## config.mk

```make
export PLATFORM = ihp-sg13g2
export DESIGN_NAME = estagio_ex_mem
export DESIGN_NICKNAME = d
export VERILOG_FILES = /design/src/rtl/exmem_pkg.sv /design/src/rtl/estagio_ex_mem_resolve_desvio.sv /design/src/rtl/estagio_ex_mem.sv
export SDC_FILE = /design/constraint.sdc
export NUM_CORES = 1
export LEC_CHECK = 0
export ABC_AREA = 0
export BUFFER_PORTS_ARGS = -buffer_cell sg13g2_buf_2
export CAP_MARGIN = 20
export CORE_ASPECT_RATIO = 1.75
export CORE_MARGIN = 20
export CORE_UTILIZATION = 35
export CTS_CLUSTER_DIAMETER = 100
export DETAILED_ROUTE_END_ITERATION = 12
export HOLD_SLACK_MARGIN = 0.02
export PLACE_DENSITY_LB_ADDON = 0.05
export SYNTH_ARGS = -nofsm -noshare
export SYNTH_HDL_FRONTEND = slang
export SYNTH_SLANG_ARGS = --single-unit
```

## constraint.sdc

```tcl
create_clock -name clk -period 3.6 [get_ports clk]
set_clock_uncertainty 0.15 [all_clocks]
set_input_delay 0.18 -clock clk [delete_from_list [all_inputs] [get_ports clk]]
set_output_delay 0.18 -clock clk [all_outputs]
set_load 0.01 [all_outputs]
```

## src/rtl/exmem_pkg.sv

```systemverilog
// Shared types for the EX/MEM pipeline register: buffer states, ctrl bit
// positions and the 73-bit entry record.
package exmem_pkg;

    typedef enum logic [1:0] {
        VAZIO = 2'd0,
        UM    = 2'd1,
        CHEIO = 2'd2
    } estado_t;

    localparam int CTRL_REG_WRITE = 3;
    localparam int CTRL_MEM_READ  = 2;
    localparam int CTRL_MEM_WRITE = 1;
    localparam int CTRL_BRANCH    = 0;

    localparam int ENTRY_W = 73;

    typedef struct packed {
        logic [31:0] resultado;
        logic [31:0] dados2;
        logic [4:0]  rd;
        logic [3:0]  ctrl;
    } entrada_t;

endpackage

```

## src/rtl/estagio_ex_mem_resolve_desvio.sv

```systemverilog
// Branch resolution for accepted EX results: registered one-cycle taken pulse
// plus the target address that goes with it.
module estagio_ex_mem_resolve_desvio
    import exmem_pkg::*;
(
    input  logic        clk,
    input  logic        rst,
    input  logic        aceito,
    input  logic [3:0]  ctrl,
    input  logic        zero,
    input  logic        branch_ne,
    input  logic [31:0] pc_alvo,
    output logic        desvio,
    output logic [31:0] desvio_alvo
);

    logic        desvio_d, desvio_q;
    logic [31:0] alvo_d, alvo_q;

    always_comb begin
        desvio_d = aceito & ctrl[CTRL_BRANCH] & (zero ^ branch_ne);
        alvo_d   = alvo_q;
        if (desvio_d) alvo_d = pc_alvo;
    end

    always_ff @(posedge clk or posedge rst) begin
        if (rst) begin
            desvio_q <= 1'b0;
            alvo_q   <= '0;
        end else begin
            desvio_q <= desvio_d;
            alvo_q   <= alvo_d;
        end
    end

    assign desvio      = desvio_q;
    assign desvio_alvo = alvo_q;

endmodule

```

## src/rtl/estagio_ex_mem.sv

```systemverilog
// EX/MEM pipeline register as a two-entry skid buffer with stall counter.
// Define EXMEM_DESVIO_EN to add branch resolution (desvio/desvio_alvo ports).
module estagio_ex_mem
    import exmem_pkg::*;
(
    input  logic        clk,
    input  logic        rst,
    input  logic        in_valid,
    output logic        in_ready,
    input  logic [31:0] resultado,
    input  logic        zero,
    input  logic [31:0] dados2,
    input  logic [4:0]  rd,
    input  logic [3:0]  ctrl,
    input  logic        branch_ne,
    input  logic [31:0] pc_alvo,
    input  logic        flush,
    output logic        out_valid,
    input  logic        out_ready,
    output logic [31:0] out_resultado,
    output logic [31:0] out_dados2,
    output logic [4:0]  out_rd,
    output logic [3:0]  out_ctrl,
`ifdef EXMEM_DESVIO_EN
    output logic        desvio,
    output logic [31:0] desvio_alvo,
`endif
    output logic [15:0] ciclos_parado
);

    estado_t     state_d, state_q;
    entrada_t    head_d, head_q;
    entrada_t    skid_d, skid_q;
    entrada_t    entrada;
    logic        in_ready_d, in_ready_q;
    logic        out_valid_d, out_valid_q;
    logic [15:0] parado_d, parado_q;
    logic        accept, pop;

    assign entrada = '{resultado: resultado, dados2: dados2, rd: rd, ctrl: ctrl};
    assign accept  = in_valid & in_ready_q;
    assign pop     = out_valid_q & out_ready;

    always_comb begin
        state_d = state_q;
        head_d  = head_q;
        skid_d  = skid_q;
        unique case (state_q)
            VAZIO: begin
                if (accept) begin
                    head_d  = entrada;
                    state_d = UM;
                end
            end
            UM: begin
                if (accept && pop) begin
                    head_d = entrada;
                end else if (accept) begin
                    skid_d  = entrada;
                    state_d = CHEIO;
                end else if (pop) begin
                    state_d = VAZIO;
                end
            end
            CHEIO: begin
                if (pop) begin
                    head_d  = skid_q;
                    state_d = UM;
                end
            end
            default: state_d = VAZIO;
        endcase
        // Flush drops everything but leaves the output data registers untouched
        if (flush) begin
            state_d = VAZIO;
            head_d  = head_q;
            skid_d  = skid_q;
        end
        in_ready_d  = (state_d != CHEIO);
        out_valid_d = (state_d != VAZIO);
        parado_d    = parado_q;
        if (in_valid && !in_ready_q && parado_q != 16'hFFFF)
            parado_d = parado_q + 16'd1;
    end

    always_ff @(posedge clk or posedge rst) begin
        if (rst) begin
            state_q     <= VAZIO;
            head_q      <= '0;
            skid_q      <= '0;
            in_ready_q  <= 1'b0;
            out_valid_q <= 1'b0;
            parado_q    <= '0;
        end else begin
            state_q     <= state_d;
            head_q      <= head_d;
            skid_q      <= skid_d;
            in_ready_q  <= in_ready_d;
            out_valid_q <= out_valid_d;
            parado_q    <= parado_d;
        end
    end

    assign in_ready      = in_ready_q;
    assign out_valid     = out_valid_q;
    assign out_resultado = head_q.resultado;
    assign out_dados2    = head_q.dados2;
    assign out_rd        = head_q.rd;
    assign out_ctrl      = head_q.ctrl;
    assign ciclos_parado = parado_q;

`ifdef EXMEM_DESVIO_EN
    estagio_ex_mem_resolve_desvio u_desvio (
        .clk         (clk),
        .rst         (rst),
        .aceito      (accept & ~flush),
        .ctrl        (ctrl),
        .zero        (zero),
        .branch_ne   (branch_ne),
        .pc_alvo     (pc_alvo),
        .desvio      (desvio),
        .desvio_alvo (desvio_alvo)
    );
`else
    logic unused_desvio;
    assign unused_desvio = ^{zero, branch_ne, pc_alvo};
`endif

endmodule
```

# Yosys cells after proc, flatten, opt, wreduce, memory -nomap -nowiden
# Index checks and enable logic that the tools add are counted.
dict set report classes {
  n_addsub 1
  n_bitwise 4
  reduce_logical 9
  mux 11
  eq_ne 7
}
# op n
set ops {}
lappend ops {{$mux W73} 3}
lappend ops {{$pmux W73 S3} 1}
lappend ops {{$add A16 B1 Y16 const B} 1}
lappend ops {{$ne A16 B16 Y1 const B} 1}
lappend ops {{$mux W2} 6}
lappend ops {{$ne A2 B2 Y1 const B} 4}
lappend ops {{$pmux W2 S3} 1}
lappend ops {{$reduce_and A5 Y1} 1}
lappend ops {{$reduce_and A4 Y1} 1}
lappend ops {{$logic_and A1 B1 Y1} 3}
lappend ops {{$reduce_bool A3 Y1} 1}
lappend ops {{$and A1 B1 Y1} 2}
lappend ops {{$eq A2 B1 Y1 const B} 1}
lappend ops {{$eq A2 B2 Y1 const B} 1}
lappend ops {{$logic_not A2 Y1} 1}
lappend ops {{$not A1 Y1} 2}
lappend ops {{$reduce_bool A2 Y1} 1}
lappend ops {{$logic_not A1 Y1} 1}
dict set report totals {
  reg_bits 166
}

# Depth between registers and ports, before layout
# Gate-level depths: netlist (run 1).
dict set report depth {
  word_depth 7
  ltp_mapped 7
  depth_no_buf 4
}

# Worst setup path before layout (run 1)
# OpenSTA, ideal clock, no wires.
dict set report synth_path {
  kind {reg2reg}
  startpoint {register parado_q[8] (netlist: ciclos_parado[8])}
  endpoint {register parado_q[6] (netlist: ciclos_parado[6])}
  path_stages_with_launch 6
  setup_slack_ns 2.384
  setup_ns 0.125
  arrival_ns 0.941
  synth_period_minus_slack_ns 1.216
  cell_sequence {dfrbpq_1 nand4_1 or4_1 buf_4 and3_2 xor2_1}
}
dict set report synth_via {
  elab_chain_cells 2
}
# element line
set synth_lines {}
lappend synth_lines {{start, declared} estagio_ex_mem.sv:37} ;# logic [15:0] parado_d, parado_q;
lappend synth_lines {{start signal, assigned} estagio_ex_mem.sv:100} ;# parado_q <= parado_d;
lappend synth_lines {{$ne A16 B16 Y1} estagio_ex_mem.sv:82} ;# if (in_valid && !in_ready_q && parado_q != 16'hFFFF)
lappend synth_lines {{$logic_and A1 B1 Y1} estagio_ex_mem.sv:82}
# Every way passes these cells.
# A chain may end at the register's enable or synchronous reset.

# Final worst setup path (run 1)
dict set report layout_path {
  startpoint {register state_q[0]}
  endpoint {register head_q (netlist bit out_resultado[2])}
}
dict set report layout_via {
  elab_chain_cells 3
  elab_cells_between_ends 9
}
# element line
set layout_lines {}
lappend layout_lines {{start, declared} estagio_ex_mem.sv:31} ;# estado_t state_d, state_q;
lappend layout_lines {{start signal, assigned} estagio_ex_mem.sv:95} ;# state_q <= state_d;
lappend layout_lines {{$eq A2 B1 Y1 (tied with other cells)} estagio_ex_mem.sv:48} ;# unique case (state_q)
lappend layout_lines {{$ne A2 B2 Y1 (no line) or $reduce_bool A3 Y1 (tied branches)} -}
lappend layout_lines {{$reduce_and A5 Y1 (no line)} -}
lappend layout_lines {{end signal, assigned} estagio_ex_mem.sv:89} ;# head_q <= '0;
lappend layout_lines {{end signal, assigned} estagio_ex_mem.sv:96} ;# head_q <= head_d;
lappend layout_lines {{end, declared} estagio_ex_mem.sv:32} ;# entrada_t head_d, head_q;
# Several ways; a longest one is shown, not always the timed one.

==> results of run 1 <==
[layer usage]
layer | vias to the layer above | global-route usage [%] | routed length [µm]
Metal1 | 2577 | - | -
Metal2 | 2223 | 15.5 | 13800
Metal3 | 30 | 10.7 | 12500
Metal4 | 0 | 0 | 278
Metal5 | - | 0 | 0
[repair_timing]
item | 4_1_cts | 5_1_grt
hold endpoints to repair | 154 | 0
hold buffers | 78 | 0
resized for setup | 0 | 0
[critical path: stages, from the launching register on]
cell and delay (ns):
dfrbpq_1 0.20, nand2b_1 0.32, a21o_1 0.22, a21oi_2 0.26, buf_1 0.30, buf_1 0.29, mux2_1 0.22
[synthesized netlist by cell type, types with 2 or more instances]
cell and instances:
nand4_1 5, buf_1 3, nand2_1 12, nor2_1 7, nand3_1 6, or2_1 2, dfrbpq_1 166, buf_8 14
mux2_1 224, a21o_1 4, and2_1 2, nor3_1 2, inv_1 7, xor2_1 2, xnor2_1 4, buf_2 10
nand2b_1 2, o21ai_1 4, a21oi_1 7
[final timing paths]
kind,slack [ns],to
max,1.52,out_resultado[2]$_DFFE_PP0P_
max reg2reg,1.52,out_resultado[2]$_DFFE_PP0P_
min,0.14,ciclos_parado[9]$_DFFE_PP0P_
min in group asynchronous,0.35,out_dados2[0]$_DFFE_PP0P_
max in group asynchronous,1.97,out_resultado[25]$_DFFE_PP0P_
min reg2reg,0.14,ciclos_parado[9]$_DFFE_PP0P_
[metrics by stage]
step	instances	area [µm²]	setup slack [ns]	utilization [%]	hold WS [ns]
4_1_cts	828	17700	1.42	47.4	0.148
6_report	828	17700	1.52	47.4	0.141
5_1_grt	828	17700	1.30	47.4	0.163
3_5_place_dp	695	14900	1.42	39.9	0.138
2_1_floorplan	493	13400	0.239	-	0.0827
3_3_place_gp	695	14900	1.47	39.9	0.142
[area by class of cell]
cell class | count | share of cell area [%]
clock inverters | 6 | 0.185
flip-flops and latches | 166 | 46.0
multi-input cells | 292 | 26.8
clock buffers | 49 | 8.50
repair buffers | 308 | 18.4
inverters | 7 | 0.215
[registers in the layout, summed over array words and instances, names as in the netlist]
register and cells:
out_valid 1, in_ready 1, out_rd 5, ciclos_parado 16, out_resultado 32, state_q 2
skid_q 73, out_ctrl 4, out_dados2 32
[logic make-up after synthesis]
logic type,Yosys count,synth area share [%]
XOR/XNOR,6,0.652
multiplexers,224,30.4
AND/OR/NAND/NOR,45,3.07
AO/OA/AOI/OAI,17,1.32
flip-flops,166,60.8
buffers and inverters,35,3.71
[power breakdown]
| group | internal [W] | switching (W) |
|---|---|---|
| sequential | 0.00334 | 0.000214 |
| combinational | 0.000582 | 0.000336 |
| clock | 0.00132 | 0.000602 |
| total | 0.00524 | 0.00115 |
==> impl_metrics.py, run 1 <==
metrics = {
    "status": {
        "outcome": "finished with violations",
        "violations": "fanout limit",
    },
    "clocking": {
        "clk_path_buf_depth": 3,
        "clock_latency_ns": 0.37,
        "cts_buffers": 49,
        "clkSlewWorstSetupHoldPaths_ns": 0.03,
        "cts_tree": "done",
        "ctsRootBufferMaster": "buf_8",
        "cts_setup_buffers": 0,
        "h-tree-depth": 5,
        "cts_sinks": 166,
    },
    "synthesis": {
        "synth.avg_cell_area_um2": 27.1,
        "synth_area_leader_cell": "dfrbpq_1",
        "ys_seq_elements": 166,
        "synthCells": 493,
        "synth_cell_types": 29,
        "synth_top_area_share_pct": 60.8,
        "netlist_area_um2": 13400,
        "synth_nets": 605,
        "ys_warn_count": 1,
        "ys.flop_type": "dfrbpq_1",
        "yosysSeqAreaShare_pct": 60.8,
        "synth.area.top_cells": "dfrbpq_1 61%, mux2_1 30%, buf_8 2.5%",
    },
    "min_path": {
        "hp-start": "ciclos_parado[9]$_DFFE_PP0P_",
        "holdCritPathClass": "reg -> reg",
        "whs_path_depth": 1,
    },
    "detailed_routing": {
        "routed_wl_um": 26600,
        "dr.pass1.iters": 4,
        "vias": 4830,
        "drt-initial-drc-count": 159,
        "drt-vias-per-instance": 5.83,
        "wl_per_cell_um": 32.1,
        "post-route-drc-count": 0,
        "antenna_left": 0,
    },
    "floorplan": {
        "die_y_um": 299,
        "row_count": 67,
        "initial_utilization_pct": 35.8,
        "top_level_ports": 203,
        "taps": 0,
        "die_w_um": 188,
        "placeableCoreArea_um2": 37300,
        "die_area_um2": 56000,
    },
    "timing": {
        "timing.final.crit_share_pct": 57.6,
        "finalHoldViolations": 0,
        "finalSetupViolations": 0,
        "final.min_clock_period_ns": 2.08,
        "fmax_mhz": 482,
        "maxSlewViolCount": 0,
        "rsz0062_at_grt": "false",
        "drv_fanout": 1,
        "tightest_slew_ns": 0.337,
        "slew_headroom_pct": 86.6,
        "setup_tns_ns": 0,
    },
    "grt": {
        "antenna_found_initial": 0,
        "grt_pass1_vias": 5553,
        "grt_max_degree": 17,
        "grt_pass1_wl_um": 40500,
        "grt_use_total_pct": 6.40,
        "grt_overflow_total": 0,
    },
    "finish": {
        "multi_input_area_um2": 4740,
        "final_common_cell": "mux2_1",
        "area_delta_synth_final_pct": 32.4,
        "n_antenna_cell": 0,
        "drive_gt1_share_pct": 26.6,
        "layout_common_cells": "224 x mux2_1, 168 x buf_2, 166 x dfrbpq_1",
        "seqCellArea_um2": 8130,
        "fillCellCount": 2071,
        "num-nets-final": 936,
    },
    "critical_path": {
        "cp-end-kind": "register",
        "crit_path_start_kind": "register",
        "arrival_ns": 2.17,
        "reg2reg_depth": 6,
        "worstSetupPathType": "reg -> reg",
        "reg2reg_from": "state_q[0]$_DFF_PP0_",
        "critical_path.max_fanout": 8,
        "critPathLaunch": "state_q[0]$_DFF_PP0_",
        "required_ns": 3.70,
    },
    "power_and_ir_drop": {
        "ir_worst_vdd_uv": 2820,
        "finalPower_w": 0.00639,
        "leakage_nw": 1380,
        "powerDensity_nw_per_um2": 361,
    },
    "place": {
        "gp_congestion": 0.553,
        "dp_hpwl_um": 19900,
        "portBuffers": 168,
    },
    "run": {
        "drv_cap": 0,
    },
}
Note: power is estimated with default switching activity, not from simulation.
==> run 2, diff against run 1 <==
- ABC_AREA: 0 -> 1
- clock period: 3.6 -> 1.7 ns (I/O delays scaled with it)
==> impl_metrics.py, run 2 <==
metrics = {
    "place": {
        "gp_congestion": 0.526,
        "portBuffers": 168,
        "dp_hpwl_um": 21200,
        "dp_cells": 1055,
        "pre_cts_ws_ns": 0.0815,
    },
    "finish": {
        "stdcell_count": 1194,
        "fin_util_pct": 49.2,
        "final_common_cell": "buf_2",
        "largest_reg_flops": 73,
        "area_delta_synth_final_pct": 38.1,
        "n_antenna_cell": 0,
        "layout_common_cells": "183 x buf_2, 182 x nand2_1, 174 x o21ai_1",
        "num-nets-final": 1302,
        "top_register": "skid_q",
        "drive_gt1_share_pct": 20.4,
    },
    "synthesis": {
        "synth.avg_cell_area_um2": 16.4,
        "synthCells": 808,
        "synth_area_leader_cell": "dfrbpq_1",
        "synth_top_area_share_pct": 61.5,
        "yosysSeqAreaShare_pct": 61.5,
        "synth_cell_types": 18,
        "synth_nets": 920,
        "ys_seq_elements": 166,
        "yosys-top-cells-count": "182 x nand2_1, 174 x o21ai_1, 166 x dfrbpq_1, 88 x inv_1, 54 x nor2_1",
        "synth.area.top_cells": "dfrbpq_1 62%, o21ai_1 12%, nand2_1 10%",
        "ys.flop_type": "dfrbpq_1",
        "ys_warn_count": 1,
        "netlist_area_um2": 13200,
        "synth.most_common_cell": "nand2_1",
    },
    "timing": {
        "finalSetupViolations": 0,
        "setup_ws_ns": 0.121,
        "setup_tns_ns": 0,
        "drv_fanout": 1,
        "tightest_slew_ns": 0.260,
        "final.min_clock_period_ns": 1.58,
        "maxSlewViolCount": 0,
        "timing.final.crit_share_pct": 92.9,
        "slew_headroom_pct": 89.6,
        "rsz0062_at_grt": "true",
        "finalHoldViolations": 0,
        "fmax_mhz": 633,
    },
    "grt": {
        "grt_overflow_total": 0,
        "antenna_found_initial": 0,
        "grt_pass1_wl_um": 43300,
        "grt_pass1_vias": 6731,
        "grt_max_degree": 17,
        "grt_use_total_pct": 6.82,
    },
    "floorplan": {
        "taps": 0,
        "placeableCoreArea_um2": 37100,
        "initial_utilization_pct": 35.7,
        "die_w_um": 187,
        "top_level_ports": 203,
        "row_count": 67,
        "die_area_um2": 55500,
        "die_y_um": 297,
    },
    "run": {
        "drv_cap": 0,
    },
    "detailed_routing": {
        "dr.pass1.iters": 4,
        "drt-initial-drc-count": 198,
        "wl_metal4_um": 245,
        "vias": 6366,
        "wl_metal2_um": 15000,
        "wl_metal3_um": 12900,
        "drt-vias-per-instance": 5.33,
        "wl_per_cell_um": 23.6,
        "routed_wl_um": 28200,
        "post-route-drc-count": 0,
        "highest_layer": "Metal4",
        "antenna_left": 0,
    },
    "power_and_ir_drop": {
        "seq_power_share_pct": 54.6,
        "finalPower_w": 0.0148,
        "ir_worst_vdd_uv": 8090,
        "leakage_nw": 1310,
        "powerDensity_nw_per_um2": 811,
        "clockPowerShare_pct": 27.7,
        "switching_share_pct": 21.3,
        "p_switching_w": 0.00315,
        "p_comb_share_pct": 17.7,
        "p_int_w": 0.0117,
    },
    "status": {
        "violations": "fanout limit",
        "outcome": "finished with violations",
    },
    "critical_path": {
        "cp-end-kind": "register",
        "crit_chain": "nand2_2, nor3_2, nand4_1, buf_2, nor3_2, nand3_1, buf_1, nor3_2, buf_1, nand4_1, nand2_1",
        "slowest_delay_ns": 0.20,
        "cp_common_cell": "nor3_2",
        "crit_path_start_kind": "register",
        "critical_path.max_fanout": 3,
        "crit_path_top_delay_cell": "dfrbpq_1",
        "cp_top_family": "simple AND/OR/NAND/NOR gates",
        "crit_cells": 11,
        "crit_buf_inv": 3,
        "reg2reg_depth": 11,
        "worstSetupPathType": "reg -> reg",
        "required_ns": 1.81,
        "arrival_ns": 1.69,
    },
    "clocking": {
        "clk_path_buf_depth": 3,
        "clkSlewWorstSetupHoldPaths_ns": 0.03,
        "h-tree-depth": 5,
        "cts_sinks": 166,
        "clock_latency_ns": 0.37,
        "ctsRootBufferMaster": "buf_8",
        "cts_tree": "done",
        "cts_buffers": 49,
    },
    "min_path": {
        "whs_path_depth": 4,
        "holdCritPathClass": "in -> reg",
    },
}
==> run 2: worst paths after layout <==
| kind | from | endpoint | slack (ns) |
|---|---|---|---|
| hold reg to reg | out_rd[3]$_DFFE_PP0P_ | out_rd[3]$_DFFE_PP0P_ | 0.14 |
| max in group asynchronous | rst | out_dados2[19]$_DFFE_PP0P_ | 0.70 |
| min in group asynchronous | rst | out_resultado[10]$_DFFE_PP0P_ | 0.34 |
| setup / recovery | ciclos_parado[1]$_DFFE_PP0P_ | ciclos_parado[14]$_DFFE_PP0P_ | 0.12 |
| setup reg to reg | ciclos_parado[1]$_DFFE_PP0P_ | ciclos_parado[14]$_DFFE_PP0P_ | 0.12 |
| hold / removal | resultado[14] | skid_q[55]$_DFFE_PP0P_ | 0.10 |
==> run 2: layer usage <==
| layer | up-vias | global-route usage, % |
|---|---|---|
| Metal1 | 3514 | - |
| Metal2 | 2811 | 16.4 |
| Metal3 | 41 | 11.3 |
| Metal4 | 0 | 0.0157 |
| Metal5 | - | 0 |
==> run 2: area by class of cell <==
class,count,area [µm²]
repair buffers,381,3850
inverters,88,484
clock buffers,49,1500
clock inverters,6,32.7
multi-input cells,504,4250
fillers,2153,18800
flip-flops and latches,166,8130
==> run 2: kinds of logic after synthesis <==
logic type / after synthesis / share of synthesized area, %
flops: 166 / 61.5
xor+xnor: 12 / 1.32
compound gates: 225 / 15.4
buf+inv: 138 / 6.37
simple gates: 267 / 15.4
==> run 2: power by group through the flow <==
stage                     combinational, W  clock, W  sequential [W]
after detailed placement           0.00254         0         0.00814
final                              0.00261   0.00410         0.00809
after floorplan                    0.00119         0         0.00823
after global routing               0.00298   0.00432         0.00822
after global placement             0.00251         0         0.00815
after CTS                          0.00267   0.00416         0.00811
==> run 2: through the flow <==
stage,cell area [µm²],hold slack (ns)
after floorplan,13200,0.0344
after global placement,15400,0.113
after detailed placement,15400,0.109
after CTS,18200,0.0742
after global routing,18300,0.0729
final,18300,0.105
==> run 2: worst min-delay path, delay by kind of cell <==
family / cells / cell delay, ns
AO/OA/AOI/OAI: 1 / 0.04
buffers and inverters: 2 / 0.44
AND/OR/NAND/NOR: 1 / 0.04
==> run 2: what timing repair did <==
item / in CTS / in global routing
gates resized for setup: 0 / 4
hold buffers: 80 / 0
endpoints found under the hold margin: 167 / 0
setup buffers: 0 / 4
setup endpoints to repair: 0 / 25
